--- src/rtl/dds_sweep_ctrl.sv ---
// -----------------------------------------------------------------------------
// dds_sweep_ctrl
//
// Frequency sweep sequencer for a DDS wave generator. A sweep is configured
// with a lower bound, an upper bound, a step and a dwell time. Each frequency
// is held for at least max(dwell,1) cycles. After that the next frequency is
// applied only in the cycle after the generator's phase accumulator wraps, so
// the output waveform stays phase-continuous.
//
// Modes: 0 = single sweep, 1 = repeat (sawtooth), 2 = triangle,
//        3 = treated as single.
//
// Ports
//   clk         system clock, rising edge
//   rst_n       asynchronous active-low reset
//   start       level; requests a sweep while idle (stop has priority)
//   stop        level; aborts an active sweep, wave_freq is frozen
//   mode        sweep mode, latched at start
//   f_start     sweep lower bound, latched at start
//   f_stop      sweep upper bound, latched at start
//   f_step      sweep increment, latched at start
//   dwell       minimum cycles per frequency, latched at start
//   phase_wrap  one-cycle pulse from the generator on accumulator wrap
//   wave_freq   frequency word to the generator and display
//   freq_upd    one-cycle pulse in the cycle wave_freq takes a new value
//   busy        sweep active
//   done        one-cycle pulse when a single sweep completes
//   cfg_err     one-cycle pulse when a start is rejected (f_start > f_stop)
// -----------------------------------------------------------------------------
module dds_sweep_ctrl #(
    parameter int FW = 20,
    parameter int DW = 24
) (
    input  logic          clk,
    input  logic          rst_n,
    input  logic          start,
    input  logic          stop,
    input  logic [1:0]    mode,
    input  logic [FW-1:0] f_start,
    input  logic [FW-1:0] f_stop,
    input  logic [FW-1:0] f_step,
    input  logic [DW-1:0] dwell,
    input  logic          phase_wrap,
    output logic [FW-1:0] wave_freq,
    output logic          freq_upd,
    output logic          busy,
    output logic          done,
    output logic          cfg_err
);

    localparam logic [1:0] S_IDLE      = 2'd0;
    localparam logic [1:0] S_DWELL     = 2'd1;
    localparam logic [1:0] S_WAIT_WRAP = 2'd2;
    localparam logic [1:0] S_FINISH    = 2'd3;

    localparam logic [1:0] M_REPEAT    = 2'd1;
    localparam logic [1:0] M_TRIANGLE  = 2'd2;

    // Upward step, saturating at the upper bound instead of wrapping.
    function automatic logic [FW-1:0] sat_up(input logic [FW-1:0] cur,
                                             input logic [FW-1:0] inc,
                                             input logic [FW-1:0] hi);
        logic [FW:0] sum;
        sum = {1'b0, cur} + {1'b0, inc};
        if (sum > {1'b0, hi})
            return hi;
        return sum[FW-1:0];
    endfunction

    // Downward step, saturating at the lower bound; a negative difference
    // is also caught here, so cur < inc never wraps to a large value.
    function automatic logic [FW-1:0] sat_down(input logic [FW-1:0] cur,
                                               input logic [FW-1:0] dec,
                                               input logic [FW-1:0] lo);
        logic signed [FW+1:0] diff;
        diff = $signed({2'b00, cur}) - $signed({2'b00, dec});
        if (diff < $signed({2'b00, lo}))
            return lo;
        return diff[FW-1:0];
    endfunction

    logic [1:0]    state;
    logic [DW-1:0] cnt;
    logic          dir_up;

    // Sweep configuration captured on an accepted start
    logic [1:0]    mode_q;
    logic [FW-1:0] f_lo_q;
    logic [FW-1:0] f_hi_q;
    logic [FW-1:0] f_inc_q;
    logic [DW-1:0] dwell_q;

    logic          accept;
    logic [DW-1:0] dwell_min1;
    logic [FW-1:0] nxt_freq;
    logic          nxt_dir;
    logic          single_end;

    assign accept     = (state == S_IDLE) && start && !stop;
    assign dwell_min1 = (dwell == '0) ? DW'(1) : dwell;

    // Configuration is plain data: loaded on accept, no reset needed.
    always_ff @(posedge clk) begin
        if (accept) begin
            mode_q  <= mode;
            f_lo_q  <= f_start;
            f_hi_q  <= f_stop;
            f_inc_q <= f_step;
            dwell_q <= dwell_min1;
        end
    end

    // Next frequency and direction, applied on the next phase wrap.
    always_comb begin
        nxt_freq = wave_freq;
        nxt_dir  = dir_up;
        case (mode_q)
            M_REPEAT: begin
                if (wave_freq >= f_hi_q)
                    nxt_freq = f_lo_q;
                else
                    nxt_freq = sat_up(wave_freq, f_inc_q, f_hi_q);
            end
            M_TRIANGLE: begin
                if (dir_up) begin
                    if (wave_freq >= f_hi_q) begin
                        nxt_freq = sat_down(wave_freq, f_inc_q, f_lo_q);
                        nxt_dir  = 1'b0;
                    end else begin
                        nxt_freq = sat_up(wave_freq, f_inc_q, f_hi_q);
                    end
                end else begin
                    if (wave_freq <= f_lo_q) begin
                        nxt_freq = sat_up(wave_freq, f_inc_q, f_hi_q);
                        nxt_dir  = 1'b1;
                    end else begin
                        nxt_freq = sat_down(wave_freq, f_inc_q, f_lo_q);
                    end
                end
            end
            default: nxt_freq = sat_up(wave_freq, f_inc_q, f_hi_q);
        endcase
    end

    // A zero step in single mode can never reach the upper bound, so it
    // ends after the first dwell as well.
    assign single_end = (mode_q != M_REPEAT) && (mode_q != M_TRIANGLE) &&
                        ((wave_freq >= f_hi_q) || (f_inc_q == '0));

    always_ff @(posedge clk or negedge rst_n) begin
        if (!rst_n) begin
            state     <= S_IDLE;
            wave_freq <= '0;
            freq_upd  <= 1'b0;
            busy      <= 1'b0;
            done      <= 1'b0;
            cfg_err   <= 1'b0;
            cnt       <= '0;
            dir_up    <= 1'b1;
        end else begin
            freq_upd <= 1'b0;
            done     <= 1'b0;
            cfg_err  <= 1'b0;
            if (state != S_IDLE && stop) begin
                state <= S_IDLE;
                busy  <= 1'b0;
            end else begin
                case (state)
                    S_IDLE: begin
                        if (accept) begin
                            if (f_start > f_stop) begin
                                cfg_err <= 1'b1;
                            end else begin
                                wave_freq <= f_start;
                                freq_upd  <= 1'b1;
                                busy      <= 1'b1;
                                dir_up    <= 1'b1;
                                cnt       <= dwell_min1;
                                state     <= S_DWELL;
                            end
                        end
                    end
                    S_DWELL: begin
                        if (cnt <= DW'(1))
                            state <= single_end ? S_FINISH : S_WAIT_WRAP;
                        else
                            cnt <= cnt - DW'(1);
                    end
                    S_WAIT_WRAP: begin
                        if (phase_wrap) begin
                            wave_freq <= nxt_freq;
                            // degenerate sweeps re-apply the same word silently
                            freq_upd  <= (nxt_freq != wave_freq);
                            dir_up    <= nxt_dir;
                            cnt       <= dwell_q;
                            state     <= S_DWELL;
                        end
                    end
                    default: begin
                        done  <= 1'b1;
                        busy  <= 1'b0;
                        state <= S_IDLE;
                    end
                endcase
            end
        end
    end

endmodule

--- config.mk ---
export PLATFORM = ihp-sg13g2
export DESIGN_NAME = dds_sweep_ctrl
export DESIGN_NICKNAME = d
export VERILOG_FILES = /design/src/rtl/dds_sweep_ctrl.sv
export SDC_FILE = /design/constraint.sdc
export NUM_CORES = 1
export LEC_CHECK = 0
export BUFFER_PORTS_ARGS = -buffer_cell sg13g2_buf_2
export CAP_MARGIN = 30
export CELL_PAD_IN_SITES_DETAIL_PLACEMENT = 0
export CELL_PAD_IN_SITES_GLOBAL_PLACEMENT = 1
export CORE_MARGIN = 20
export CORE_UTILIZATION = 28
export CTS_CLUSTER_DIAMETER = 40
export DETAILED_ROUTE_END_ITERATION = 10
export GPL_TIMING_DRIVEN = 0
export PLACE_DENSITY = 0.5
export SLEW_MARGIN = 25
export SYNTH_ARGS = -nofsm -noshare
export SYNTH_HDL_FRONTEND = slang
export SYNTH_SLANG_ARGS = --single-unit
--- constraint.sdc ---
create_clock -name clk -period 4.2 [get_ports clk]
set_input_delay 0.21 -clock clk [delete_from_list [all_inputs] [get_ports clk]]
set_output_delay 0.21 -clock clk [all_outputs]
set_load 0.01 [all_outputs]
# == After elaboration in Yosys (flattened, before gate mapping) ==
# Index checks and enable logic that the tools add are counted.
# word_totals
word_cells,128
input_bits,91
output_inout_bits,24
regBits,137
# op_classes
n_eq_ne,17
n_bitwise,1
n_reduce_logical,21
order_cmp,6
n_addsub,3
mux,67
# op_table
cell,count
2-to-1 mux 20 bit,15
2-to-1 mux 24 bit,5
one-hot mux 20 bit (2 select lines),2
one-hot mux 24 bit (3 select lines),1
2-to-1 mux 1 bit,35
less-or-equal comparator 24 x 1 -> 1 bit (second input constant),1
logical NOT 24 bit,1
subtractor 24 x 1 -> 24 bit (second input constant),1
adder 20 x 20 -> 21 bit,1
greater-than comparator 21 x 20 -> 1 bit,1
< comparator 21 bit,1
subtractor 20 x 20 -> 21 bit,1
greater-or-equal comparator 20 bit,1
greater-than comparator 20 bit,1
less-or-equal comparator 20 bit,1
logical NOT 20 bit,1
inequality test 20 bit,1
AND reduction 6 bit,2
2-to-1 mux 2 bit,5
inequality test 2 bit (second input constant),5
inequality test 3 bit (second input constant),3
inequality test 2 x 1 -> 1 bit (second input constant),3
one-hot mux 1 bit (2 select lines),3
one-hot mux 2 bit (3 select lines),1
15 further kinds,23

# == Longest topological paths before layout ==
# Gate-level depths: netlist of the first run.
# logic_depth
depth_word,14
depth_mapped,27
depth_no_buf,17

# == Least setup slack after synthesis of the first run ==
# Ideal clock, no wire load.
# synth_path
path_kind,reg2reg
startpoint,reg wave_freq[1]
endpoint,reg freq_upd
synth_period_minus_slack_ns,3.126
path_stages_with_launch,25
arrival_ns,2.999
required_ns,4.073
setup_ns,0.127
setup_slack_ns,1.074
n_path_buf,7
path_cell_list,dfrbpq_1 buf_8 a21o_1 a221oi_1 buf_4 or2_2 buf_8 a21o_2 and4_1 buf_4 mux2_1 nor4_1 nand4_1 or4_1 a21o_1 buf_4 a221oi_1 buf_4 buf_8 or4_1 a21oi_1 nor4_2 nand4_1 nor4_2 a21oi_1
# synth_via
elab_chain_len,14
elab_cells_between_ends,37
cone_classes,add/sub: 2; order compare: 4; eq/ne: 1; mux: 30
# synth_lines
element,line,rtl
from (decl),44,"output logic [FW-1:0] wave_freq,"
from (signal assigned),174,wave_freq <= f_start;
from (signal assigned),191,wave_freq <= nxt_freq;
subtractor 20 x 20 -> 21 bit / adder 20 x 20 -> 21 bit (equally long branches),"76, 64",
< comparator 21 bit / greater-than comparator 21 x 20 -> 1 bit (equally long branches),"77, 65",
2-to-1 mux 1 bit (on tied branches),"77, 65",
2-to-1 mux 1 bit (on tied branches),"133, 119, 126",
2-to-1 mux 1 bit,125,if (dir_up) begin
2-to-1 mux 1 bit,117,case (mode_q)
2-to-1 mux 20 bit (on tied branches),"79, 67",
2-to-1 mux 20 bit (on tied branches),"133, 126",
2-to-1 mux 20 bit,125,
one-hot mux 20 bit (2 select lines),117,
inequality test 20 bit *,193,freq_upd <= (nxt_freq != wave_freq);
2-to-1 mux 1 bit *,190,if (phase_wrap) begin
one-hot mux 1 bit (2 select lines) *,168,case (state)
2-to-1 mux 1 bit *,164,if (state != S_IDLE && stop) begin
to (signal assigned),193,
to (decl),45,"output logic freq_upd,"
# Mark *: on every way between the ends. The rest lies on a longest branch, timed or not. The select of a mux whose other input is x is not followed.
# A chain may end at the register's enable or synchronous reset.

# == Worst setup path after layout of the first run ==
# layout_path
startpoint,reg f_inc_q[10]
endpoint,reg freq_upd
# layout_via
elab_chain_len,14
elab_cells_between_ends,35
cone_classes,add/sub: 2; order compare: 2; eq/ne: 1; mux: 30
# layout_lines
element,line,rtl
from (decl),90,logic [FW-1:0] f_inc_q;
from (signal assigned),108,f_inc_q <= f_step;
subtractor 20 x 20 -> 21 bit / adder 20 x 20 -> 21 bit (equally long branches),"76, 64",
< comparator 21 bit / greater-than comparator 21 x 20 -> 1 bit (equally long branches),"77, 65",
2-to-1 mux 1 bit (on tied branches),"77, 65",
2-to-1 mux 1 bit (on tied branches),"133, 119, 126",
2-to-1 mux 1 bit,125,
2-to-1 mux 1 bit,117,
2-to-1 mux 20 bit (on tied branches),"79, 67",
2-to-1 mux 20 bit (on tied branches),"133, 126",
2-to-1 mux 20 bit,125,
one-hot mux 20 bit (2 select lines) *,117,
inequality test 20 bit *,193,
2-to-1 mux 1 bit *,190,
one-hot mux 1 bit (2 select lines) *,168,
2-to-1 mux 1 bit *,164,
# Marked as above.

==> insert_results.sql, run 1 <==
INSERT INTO impl_metrics (metric_group, metric, value, unit) VALUES
('outcome', 'run_status', 'finished, violations left', ''),
('outcome', 'violations_in_the_final_reports', 'fanout limit', ''),
('finish', 'most_common_library_cell_in_the_layout_ignoring_fill_and_taps', 'buf_1', ''),
('yosys', 'synth_area_leader_cell', 'dfrbpq_1', ''),
('yosys', 'yosys.area_share.simple', '28.65', '%'),
('placed_design', 'detailedPlacementHpwl', '84300', 'µm'),
('floorplan', 'tapcell.inserted', '0', ''),
('timing', 'maxSlewViolCount', '0', ''),
('yosys', 'synth-compound-area-share', '21.03', '%'),
('routing', 'antenna_violating_nets_post_route', '0', ''),
('finish', 'stdcell_count', '2473', ''),
('finish', 'multi_input_comb_area', '16490', 'µm²'),
('grt', 'gr-total-overflow', '0', ''),
('critical_path', 'crit_path_start_kind', 'flip-flop', ''),
('clock_network', 'clk_latency', '0.31', 'ns'),
('clock_network', 'tritoncts', 'built', ''),
('critical_path', 'rr_worst_depth', '31', ''),
('grt', 'grt_pass1_vias', '16465', ''),
('clock_network', 'clkSlewWorstSetupHoldPaths', '0.02', 'ns'),
('yosys', 'synth.lib_cells_used.distinct', '41', ''),
('pwr', 'leakagePower', '3966', 'nW'),
('placed_design', 'gp_congestion', '0.5044', ''),
('pwr', 'power_per_cell_area', '328.4', 'nW/µm²'),
('timing', 'period_minus_slack', '4.077', 'ns'),
('critical_path', 'worst_reg2reg_path_endpoint', 'freq_upd', ''),
('yosys', 'yosys.area_share.xor_xnor', '4.718', '%'),
('pwr', 'total_switching_power', '4.259', 'mW'),
('finish', 'n_antenna_cell', '0', ''),
('grt', 'initial_antenna_violation_count', '1', ''),
('finish', 'finalNetCount', '2557', ''),
('critical_path', 'critical_path.reg2reg.startpoint', 'f_inc_q[10]', ''),
('timing', 'slew_headroom', '79.29', '%'),
('finish', 'most_frequent_cells_in_the_layout', 'buf_1, o21ai_1, nand2_1, buf_2, nor2_1', ''),
('placed_design', 'dpl_worst_slack', '-0.3096', 'ns'),
('timing', 'fmax', '245.3', 'MHz'),
('critical_path', 'crit_arrival', '4.25', 'ns'),
('timing', 'drv_fanout', '1', ''),
('pwr', 'power_report.internal_total', '6.131', 'mW'),
('pwr', 'report.power.total', '10.39', 'mW'),
('timing', 'transition_time_at_the_pin_with_the_least_slew_margin', '0.5193', 'ns'),
('yosys', 'synth_sequential_area_ratio', '25.37', '%'),
('yosys', 'main_flop_type_after_synthesis', 'dfrbpq_1', ''),
('routing', 'routed_wire_length_per_instance', '40.51', 'µm'),
('yosys', 'syn-instance-count', '2062', ''),
('grt', 'grt_max_degree', '17', ''),
('critical_path', 'critPathRequiredTime', '4.37', 'ns'),
('placed_design', 'detailed_place.area', '28940', 'µm²'),
('finish', 'final_core_utilization', '34.07', '%'),
('min_path', 'hold_start', 'f_step[19]', ''),
('pwr', 'irDropWorstVdd', '9.024', 'mV'),
('clock_network', 'clockBufferDepth', '3', ''),
('placed_design', 'quantity_of_i_o_buffers_inserted_on_ports', '113', ''),
('routing', 'avgViaCountPerCell', '6.679', ''),
('clock_network', 'cts_hold_buffers', '0', ''),
('floorplan', 'dieArea', '120700', 'µm²'),
('routing', 'drc_errors', '0', ''),
('clock_network', 'htreeDepth', '5', ''),
('critical_path', 'cell_type_of_the_slowest_stage_on_the_worst_timing_path', 'a221oi_1', ''),
('routing', 'first_iter_violations', '1147', ''),
('pwr', 'share_seq_of_total_power', '22.1', '%'),
('timing', 'post-route-period-util', '97.07', '%'),
('critical_path', 'cp_max_fo', '8', ''),
('min_path', 'worst_hold_path.num_cells', '2', ''),
('finish', 'final_cell_area', '31650', 'µm²'),
('grt', 'gr-usage-all-layers', '10.63', '%'),
('grt', 'first_pass_grt_wire_length', '139200', 'µm'),
('routing', 'dr_total_vias', '16516', ''),
('yosys', 'ys.warnings.count', '1', ''),
('timing', 'finClkSkew', '0.01611', 'ns'),
('floorplan', 'initial_utilization', '28.48', '%'),
('critical_path', 'timing.critical_path.to_type', 'flip-flop', '');
==> cell families after synthesis <==
group	Yosys count
simple gates	829
compound gates	535
buf+inv	362
flops	137
mux	112
xor+xnor	86
other cells	1
==> flip-flops by register name (all words and copies together), names as in the netlist <==
name / count
cnt: 24
dwell_q: 24
f_hi_q: 20
f_inc_q: 20
f_lo_q: 20
wave_freq: 20
mode_q: 2
state: 2
busy: 1
cfg_err: 1
dir_up: 1
done: 1
freq_upd: 1
==> synthesized netlist by cell type (61+ instances only) <==
cell,number
nand2_1,201
nand2b_1,73
a221oi_1,83
a21oi_1,135
mux2_1,112
dfrbpq_1,137
nand3_1,65
o21ai_1,231
nor2_1,141
inv_1,105
xnor2_1,61
buf_1,141
==> final cells by class <==
type                    instances  share of cell area, %
plain buffers                 254                  8.598
clock buffers                  49                  7.022
multi-input cells            1562                  52.11
inverters                     108                  1.897
repair buffers                268                  7.045
flip-flops and latches        137                  21.20
clock inverters                 9                 0.1548
tie cells                      86                  1.972
==> through the flow <==
step,setup TNS (ns),hold slack [ns]
after floorplan,0,0.2699
after global placement,0,0.2837
after detailed placement,-0.5141,0.2875
after CTS,0,0.01651
after global routing,-0.02583,0.004077
final,0,0.08973
==> power groups by stage <==
| stage | clock network, mW | registers, mW | logic, mW |
|---|---|---|---|
| finish | 2.38 | 2.30 | 5.72 |
| global route | 2.48 | 2.32 | 6.21 |
| CTS | 2.40 | 2.30 | 5.55 |
| detailed placement | 0 | 2.31 | 5.45 |
| global placement | 0 | 2.31 | 5.34 |
| floorplan | 0 | 2.29 | 3.69 |
==> worst max-delay path by stage <==
stage | depth (start not counted) | endpoint | slack, ns
2_1_floorplan | 24 | freq_upd | 1.07
3_5_place_dp | 26 | freq_upd | -0.31
3_3_place_gp | 22 | freq_upd | 0.15
6_report | 31 | freq_upd | 0.12
5_1_grt | 31 | freq_upd | -0.03
4_1_cts | 28 | freq_upd | 0.002
==> per-layer routing <==
metal	wire length [µm]	track usage (%)	vias to the layer above
Metal1	-	-	8020
Metal2	48460	24.54	7873
Metal3	46130	17.87	603
Metal4	5458	0.8180	20
Metal5	135	0	-
==> repair_timing <==
| action | in CTS | in global routing |
|---|---|---|
| gates resized for setup | 12 | 22 |
| endpoints found under the setup margin | 5 | 13 |
| setup buffers | 13 | 26 |
| hold endpoints to repair | 0 | 0 |
| pin swaps | 8 | 28 |
Power figures use the tool's default switching activity.
==> run 2, diff against run 1 <==
- clock period: 4.2 -> 3.9 ns (I/O delays scaled with it)
==> run 2 against run 1 <==
  * The run still ends with fanout limit unresolved
  * Non-clock buffer count rose by 60
  * Cell area is 3.1% higher
  * Register-to-register slack got worse by 0.099 ns
  * Fmax increased by 5.2%
  * Critical path depth decreased by 7
  * Sequential share of layout area fell by 0.60 points
  * Final cell count grew 2.4%
  * Wire length increased by 1.3%
  * Flip-flop and latch count unchanged
  * Clock-buffer cell count did not move
  * First-iteration DRC count rose by 7.3%
  * Clock power is 8% higher
  * Largest cell class unchanged
  * Highest routed layer unchanged
==> insert_results.sql, run 2 (synthesis gave the netlist of run 1 again) <==
INSERT INTO impl_metrics (metric_group, metric, value, unit) VALUES
('outcome', 'run_status', 'finished, violations left', ''),
('outcome', 'violations_in_the_final_reports', 'fanout limit', ''),
('critical_path', 'cell_type_of_the_slowest_stage_on_the_worst_timing_path', 'a221oi_1', ''),
('pwr', 'leakagePower', '3923', 'nW'),
('min_path', 'worst_min_path_class', 'in2reg', ''),
('critical_path', 'crit_arrival', '4.05', 'ns'),
('placed_design', 'detailedPlacementHpwl', '84300', 'µm'),
('finish', 'final_layout_size_suffix_gt1_share', '16.07', '%'),
('critical_path', 'critical-path-top-cell-by-count', 'a221oi_1', ''),
('clock_network', 'cts-root-buf', 'buf_16', ''),
('clock_network', 'htreeDepth', '5', ''),
('clock_network', 'tritoncts', 'built', ''),
('timing', 'final-setup-viol-count', '0', ''),
('critical_path', 'cp_top_family', 'compound AO/OA/AOI/OAI gates', ''),
('grt', 'grt_pass1_vias', '16565', ''),
('clock_network', 'clk_latency', '0.31', 'ns'),
('critical_path', 'path_cells', 'buf_4 > buf_4 > a221oi_1 > buf_2 > a221oi_1 > a221oi_1 > buf_4 > a221oi_1 > buf_2 > nor2_1 > xnor2_1 > and2_1 > a21o_1 > a221oi_1 > buf_2 > o21ai_1 > buf_4 > buf_1 > and3_1 > or4_1 > nor4_2 > nand4_1 > nor4_2 > a21oi_2', ''),
('critical_path', 'worst_reg2reg_path_endpoint', 'freq_upd', ''),
('critical_path', 'critical-path-max-stage-delay', '0.28', 'ns'),
('routing', 'dr_total_vias', '16760', ''),
('routing', 'drt_pass1_iterations', '5', ''),
('pwr', 'power_per_cell_area', '357.2', 'nW/µm²'),
('floorplan', 'fp.dieW', '347.4', 'µm'),
('timing', 'drv_fanout', '1', ''),
('min_path', 'worstHoldEndpoint', 'mode_q[1]', ''),
('timing', 'hold_viol_final', '0', ''),
('min_path', 'hold_start', 'mode[1]', ''),
('finish', 'area_delta_synth_final', '23.29', '%'),
('placed_design', 'dpl_worst_slack', '-0.6096', 'ns'),
('routing', 'routed_wire_length_per_instance', '40.05', 'µm'),
('grt', 'first_pass_grt_wire_length', '140000', 'µm'),
('placed_design', 'gp_congestion', '0.5044', ''),
('timing', 'timing.final.ws_setup', '0.02399', 'ns'),
('floorplan', 'initial_utilization', '28.48', '%'),
('grt', 'gr-total-overflow', '0', ''),
('timing', 'rsz_0062_raised_after_global_routing', 'true', ''),
('routing', 'metal3_wirelength', '46280', 'µm'),
('finish', 'multi_input_comb_area', '16560', 'µm²'),
('clock_network', 'cts_buffers', '49', ''),
('timing', 'maxSlewViolCount', '0', ''),
('timing', 'setup_total_negative_slack', '0', 'ns'),
('placed_design', 'dpl.cell_count', '2376', ''),
('finish', 'n_antenna_cell', '0', ''),
('critical_path', 'timing.setup.critical_path_class', 'reg2reg', ''),
('routing', 'antenna_violating_nets_post_route', '0', ''),
('min_path', 'worst_hold_path.num_cells', '2', ''),
('finish', 'fill_cells', '6332', ''),
('finish', 'most_frequent_cells_in_the_layout', 'buf_1, o21ai_1, nand2_1, buf_2, nor2_1', ''),
('clock_network', 'clkSlewWorstSetupHoldPaths', '0.02', 'ns'),
('floorplan', 'die_height', '347.4', 'µm'),
('timing', 'post-route-period-util', '99.38', '%'),
('floorplan', 'core_area', '92900', 'µm²'),
('finish', 'stdcell_count', '2533', ''),
('finish', 'most_common_library_cell_in_the_layout_ignoring_fill_and_taps', 'buf_1', ''),
('grt', 'grt_max_degree', '17', ''),
('critical_path', 'crit_path_start_kind', 'flip-flop', ''),
('critical_path', 'regToRegSetupSlack', '0.02', 'ns'),
('routing', 'dr_wl_metal4', '6367', 'µm'),
('grt', 'gr-usage-all-layers', '10.69', '%'),
('routing', 'drt_wl_total', '101400', 'µm'),
('timing', 'slew_headroom', '79.53', '%'),
('timing', 'finClkSkew', '0.01724', 'ns'),
('timing', 'transition_time_at_the_pin_with_the_least_slew_margin', '0.5133', 'ns'),
('timing', 'fmax', '258.0', 'MHz'),
('clock_network', 'cts_sinks', '137', ''),
('critical_path', 'timing.critical_path.to_type', 'flip-flop', ''),
('pwr', 'irDropWorstVdd', '9.874', 'mV'),
('grt', 'initial_antenna_violation_count', '1', ''),
('critical_path', 'cp.buffers_inverters', '8', ''),
('floorplan', 'pin_count', '115', ''),
('critical_path', 'rr_worst_depth', '24', ''),
('finish', 'reg.largest.list', 'cnt x24, dwell_q x24', ''),
('clock_network', 'clockBufferDepth', '3', ''),
('floorplan', 'number_of_rows_in_the_core_area', '80', ''),
('routing', 'first_iter_violations', '1231', ''),
('timing', 'period_minus_slack', '3.876', 'ns'),
('finish', 'finalNetCount', '2617', ''),
('routing', 'wirelength_metal2', '48610', 'µm'),
('placed_design', 'detailed_place.area', '28940', 'µm²'),
('finish', 'seqCellArea', '6722', 'µm²'),
('routing', 'avgViaCountPerCell', '6.617', ''),
('critical_path', 'critPathRequiredTime', '4.07', 'ns'),
('routing', 'drc_errors', '0', ''),
('placed_design', 'quantity_of_i_o_buffers_inserted_on_ports', '113', ''),
('critical_path', 'critical_path.reg2reg.startpoint', 'f_inc_q[3]', ''),
('critical_path', 'cp_max_fo', '8', ''),
('floorplan', 'tapcell.inserted', '0', ''),
('finish', 'final_cell_area', '32620', 'µm²'),
('floorplan', 'dieArea', '120700', 'µm²'),
('run', 'cap_viol_max_count', '0', '');
-- run 2: cell count changes in the layout (fill, tap and decap cells not counted), sizes merged --
cell / delta
buf: +59
dlygate4sd3: +1
-- run 2: power by group --
part | total (mW) | switching (mW) | internal, mW
Clock | 2.56 | 0.733 | 1.83
Sequential | 2.49 | 0.116 | 2.37
Combinational | 6.60 | 3.89 | 2.72
Total | 11.7 | 4.73 | 6.91
-- run 2: per-layer routing --
metal	track usage (%)	vias to the layer above	part of all wire, %
Metal5	0	-	0.17
Metal4	0.8737	25	6.3
Metal3	17.83	617	46
Metal2	24.81	7978	48
Metal1	-	8140	-
-- run 2: cell type report --
type | count | share of cell area (%)
repair buffers | 334 | 9.549
flip-flops and latches | 137 | 20.61
multi-input cells | 1562 | 50.76
inverters | 108 | 1.869
plain buffers | 248 | 8.337
tie cells | 86 | 1.913
clock buffers | 49 | 6.813
clock inverters | 9 | 0.1502
-- run 2: how the worst max path moves through the flow --
stage	start	to	cells after the start
4_1_cts	f_inc_q[2]	freq_upd	27
3_5_place_dp	wave_freq[8]	freq_upd	26
2_1_floorplan	wave_freq[1]	freq_upd	24
5_1_grt	wave_freq[0]	freq_upd	28
6_report	f_inc_q[3]	freq_upd	24
3_3_place_gp	f_inc_q[0]	freq_upd	22
-- run 2: repair_timing --
action | in CTS | in global routing
hold buffers | 0 | 1
cloned | 0 | 0
resized for setup | 36 | 85
endpoints found under the setup margin | 18 | 16
hold endpoints to repair | 0 | 1
setup buffers | 48 | 58
pin swaps | 39 | 82
-- run 2: worst register-to-register path: cells and delay by family, from the launching register on --
family / cells / stage delay [ns]
AND/OR/NAND/NOR: 7 / 1.17
XOR/XNOR: 1 / 0.21
AO/OA/AOI/OAI: 8 / 1.16
flip-flops: 1 / 0.17
buffers and inverters: 8 / 1.05
-- run 2: metrics by stage --
stage / total power [mW] / hold WS [ns] / utilization (%)
final: 11.65 / 0.08384 / 35.12
after detailed placement: 8.361 / 0.2875 / 31.16
after global placement: 8.232 / 0.2837 / 30.25
after floorplan: 6.443 / 0.2699 / -
after global routing: 12.30 / 0.02159 / 35.12
after CTS: 11.24 / 0.001506 / 34.17
==> run 3, diff against run 2 <==
- clock period: 3.9 -> 3.85 ns (I/O delays scaled with it)
==> run 3 against run 2 <==
  * The flow finishes with violations (fanout limit, setup timing)
  * Setup slack got worse by 0.032 ns
  * Global-route usage barely moved
  * Power rose by 1.5%
  * Critical endpoint unchanged
  * Largest cell class unchanged
  * Largest power group unchanged
==> insert_results.sql, run 3 (synthesis gave the netlist of run 1 again) <==
INSERT INTO impl_metrics (metric_group, metric, value, unit) VALUES
('critical_path', 'rr_worst_depth', '26', ''),
('critical_path', 'critical-path-max-stage-delay', '0.28', 'ns'),
('finish', 'area_delta_synth_final', '23.41', '%'),
('critical_path', 'timing.setup.critical_path_class', 'reg2reg', ''),
('placed_design', 'dpl_worst_slack', '-0.6596', 'ns'),
('timing', 'timing.final.ws_setup', '-0.008201', 'ns'),
('placed_design', 'gp_congestion', '0.5044', ''),
('pwr', 'power.share.combinational', '56.8', '%'),
('floorplan', 'core_area', '92900', 'µm²'),
('routing', 'drt_pass1_iterations', '5', ''),
('critical_path', 'cp_max_fo', '8', ''),
('timing', 'post-route-period-util', '100.2', '%'),
('floorplan', 'number_of_rows_in_the_core_area', '80', ''),
('floorplan', 'dieArea', '120700', 'µm²'),
('floorplan', 'fp.dieW', '347.4', 'µm'),
('grt', 'gr-total-overflow', '0', ''),
('floorplan', 'die_height', '347.4', 'µm'),
('routing', 'wirelength_metal2', '48700', 'µm'),
('floorplan', 'initial_utilization', '28.48', '%'),
('pwr', 'power_per_cell_area', '362.2', 'nW/µm²'),
('clock_network', 'tritoncts', 'built', ''),
('routing', 'dr_total_vias', '16803', ''),
('outcome', 'violations_in_the_final_reports', 'fanout limit, setup timing', ''),
('critical_path', 'critical_path.reg2reg.startpoint', 'f_inc_q[3]', ''),
('grt', 'grt_pass1_vias', '16618', ''),
('timing', 'rsz_0062_raised_after_global_routing', 'true', ''),
('floorplan', 'tapcell.inserted', '0', ''),
('timing', 'fmax', '259.2', 'MHz'),
('finish', 'most_frequent_cells_in_the_layout', 'buf_1, o21ai_1, nand2_1, buf_2, nor2_1', ''),
('pwr', 'power_report.internal_total', '7.016', 'mW'),
('finish', 'final_cell_area', '32650', 'µm²'),
('grt', 'grt_max_degree', '17', ''),
('finish', 'seqCellArea', '6721', 'µm²'),
('critical_path', 'cell_type_of_the_slowest_stage_on_the_worst_timing_path', 'or4_1', ''),
('placed_design', 'detailedPlacementHpwl', '84300', 'µm'),
('finish', 'most_common_library_cell_in_the_layout_ignoring_fill_and_taps', 'buf_1', ''),
('routing', 'drt_wl_total', '101200', 'µm'),
('critical_path', 'setup.worst_path.end', 'freq_upd', ''),
('min_path', 'worst_min_path_class', 'in2reg', ''),
('finish', 'final_layout_size_suffix_gt1_share', '16.42', '%'),
('timing', 'final-setup-viol-count', '1', ''),
('placed_design', 'detailed_place.area', '28940', 'µm²'),
('timing', 'setup_total_negative_slack', '-0.008201', 'ns'),
('run', 'cap_viol_max_count', '0', ''),
('pwr', 'share_seq_of_total_power', '21.2', '%'),
('critical_path', 'critPathRequiredTime', '4.02', 'ns'),
('pwr', 'leakagePower', '3918', 'nW'),
('routing', 'avgViaCountPerCell', '6.615', ''),
('pwr', 'report.power.total', '11.83', 'mW'),
('grt', 'gr-usage-all-layers', '10.71', '%'),
('pwr', 'power.share.clock', '21.9', '%'),
('finish', 'finalNetCount', '2623', ''),
('critical_path', 'timing.critical_path.to_type', 'flip-flop', ''),
('outcome', 'run_status', 'finished, violations left', ''),
('clock_network', 'clkSlewWorstSetupHoldPaths', '0.02', 'ns'),
('clock_network', 'clk_latency', '0.31', 'ns'),
('clock_network', 'cts_buffers', '49', ''),
('timing', 'maxSlewViolCount', '0', ''),
('pwr', 'total_switching_power', '4.805', 'mW'),
('critical_path', 'crit_path_start_kind', 'flip-flop', ''),
('timing', 'slew_headroom', '79.83', '%'),
('pwr', 'irDropWorstVdd', '10.03', 'mV'),
('timing', 'drv_fanout', '1', ''),
('critical_path', 'timing.critical_path.from', 'f_inc_q[3]', ''),
('timing', 'transition_time_at_the_pin_with_the_least_slew_margin', '0.5058', 'ns'),
('routing', 'metal3_wirelength', '46390', 'µm'),
('critical_path', 'critical-path-top-cell-by-count', 'buf_4', ''),
('clock_network', 'clockBufferDepth', '3', ''),
('critical_path', 'regToRegSetupSlack', '-0.008', 'ns'),
('grt', 'initial_antenna_violation_count', '1', ''),
('routing', 'dr_wl_metal4', '5940', 'µm'),
('timing', 'period_minus_slack', '3.858', 'ns'),
('timing', 'finClkSkew', '0.01499', 'ns'),
('routing', 'first_iter_violations', '1207', ''),
('timing', 'hold_viol_final', '0', ''),
('clock_network', 'cts_sinks', '137', ''),
('floorplan', 'pin_count', '115', ''),
('clock_network', 'htreeDepth', '5', ''),
('routing', 'antenna_violating_nets_post_route', '0', ''),
('clock_network', 'cts-root-buf', 'buf_16', ''),
('critical_path', 'worst_reg2reg_path_endpoint', 'freq_upd', ''),
('finish', 'multi_input_comb_area', '16580', 'µm²'),
('finish', 'reg.largest.list', 'cnt x24, dwell_q x24', ''),
('grt', 'first_pass_grt_wire_length', '140300', 'µm'),
('finish', 'fill_cells', '6344', ''),
('critical_path', 'crit_arrival', '4.03', 'ns'),
('routing', 'routed_wire_length_per_instance', '39.86', 'µm'),
('pwr', 'switching_share', '40.64', '%'),
('placed_design', 'quantity_of_i_o_buffers_inserted_on_ports', '113', ''),
('routing', 'drc_errors', '0', '');
==> run 3: routing by layer <==
layer	up-vias	share of wire [%]	GRT usage [%]
Metal1	8165	-	-
Metal2	7992	48	24.87
Metal3	626	46	17.92
Metal4	20	5.9	0.7797
Metal5	-	0.20	0
==> run 3: critical path: cells and delay by family (launching register included) <==
kind                   cells  cell delay [ns]
AND/OR/NAND/NOR            8             1.38
buffers and inverters     10             1.02
AO/OA/AOI/OAI              7             0.96
flip-flops                 1             0.17
multiplexers               1             0.18
==> run 3: repair_timing <==
action | CTS | global route
setup endpoints to repair | 19 | 19
hold endpoints to repair | 1 | 1
hold buffers | 1 | 1
resized for setup | 47 | 69
setup buffers | 59 | 50
pin swaps | 50 | 72
==> run 3: power groups by stage <==
stage / Clock (mW) / Sequential (mW) / Combinational [mW]
floorplan: 0 / 2.50 / 4.03
global placement: 0 / 2.52 / 5.82
detailed placement: 0 / 2.52 / 5.95
CTS: 2.62 / 2.51 / 6.33
global route: 2.70 / 2.54 / 7.24
finish: 2.59 / 2.51 / 6.72
==> run 3: area by class of cell <==
class	count	area share (%)
multi-input cells	1562	50.77
diodes	1	0.01667
inverters	108	1.867
clock buffers	49	6.807
flip-flops and latches	137	20.58
repair buffers	337	9.429
tie cells	86	1.911
clock inverters	9	0.1500
plain buffers	251	8.468
==> run 3: per-stage QoR <==
| stage | hold WS (ns) | instances | utilization, % |
|---|---|---|---|
| 3_3_place_gp | 0.2837 | 2260 | 30.25 |
| 4_1_cts | 0.003921 | 2494 | 34.33 |
| 6_report | 0.07941 | 2540 | 35.15 |
| 2_1_floorplan | 0.2699 | 2147 | - |
| 5_1_grt | 0.01998 | 2539 | 35.14 |
| 3_5_place_dp | 0.2875 | 2376 | 31.16 |
==> run 3: how the worst min path moves through the flow <==
stage	cells past startpoint	to	from	slack [ns]
floorplan	2	cnt[12]	cnt[12]	0.27
global placement	2	cnt[22]	cnt[22]	0.28
detailed placement	2	cnt[22]	cnt[22]	0.29
CTS	2	mode_q[1]	mode[1]	0.004
global route	2	mode_q[0]	mode[0]	0.02
finish	2	mode_q[1]	mode[1]	0.08
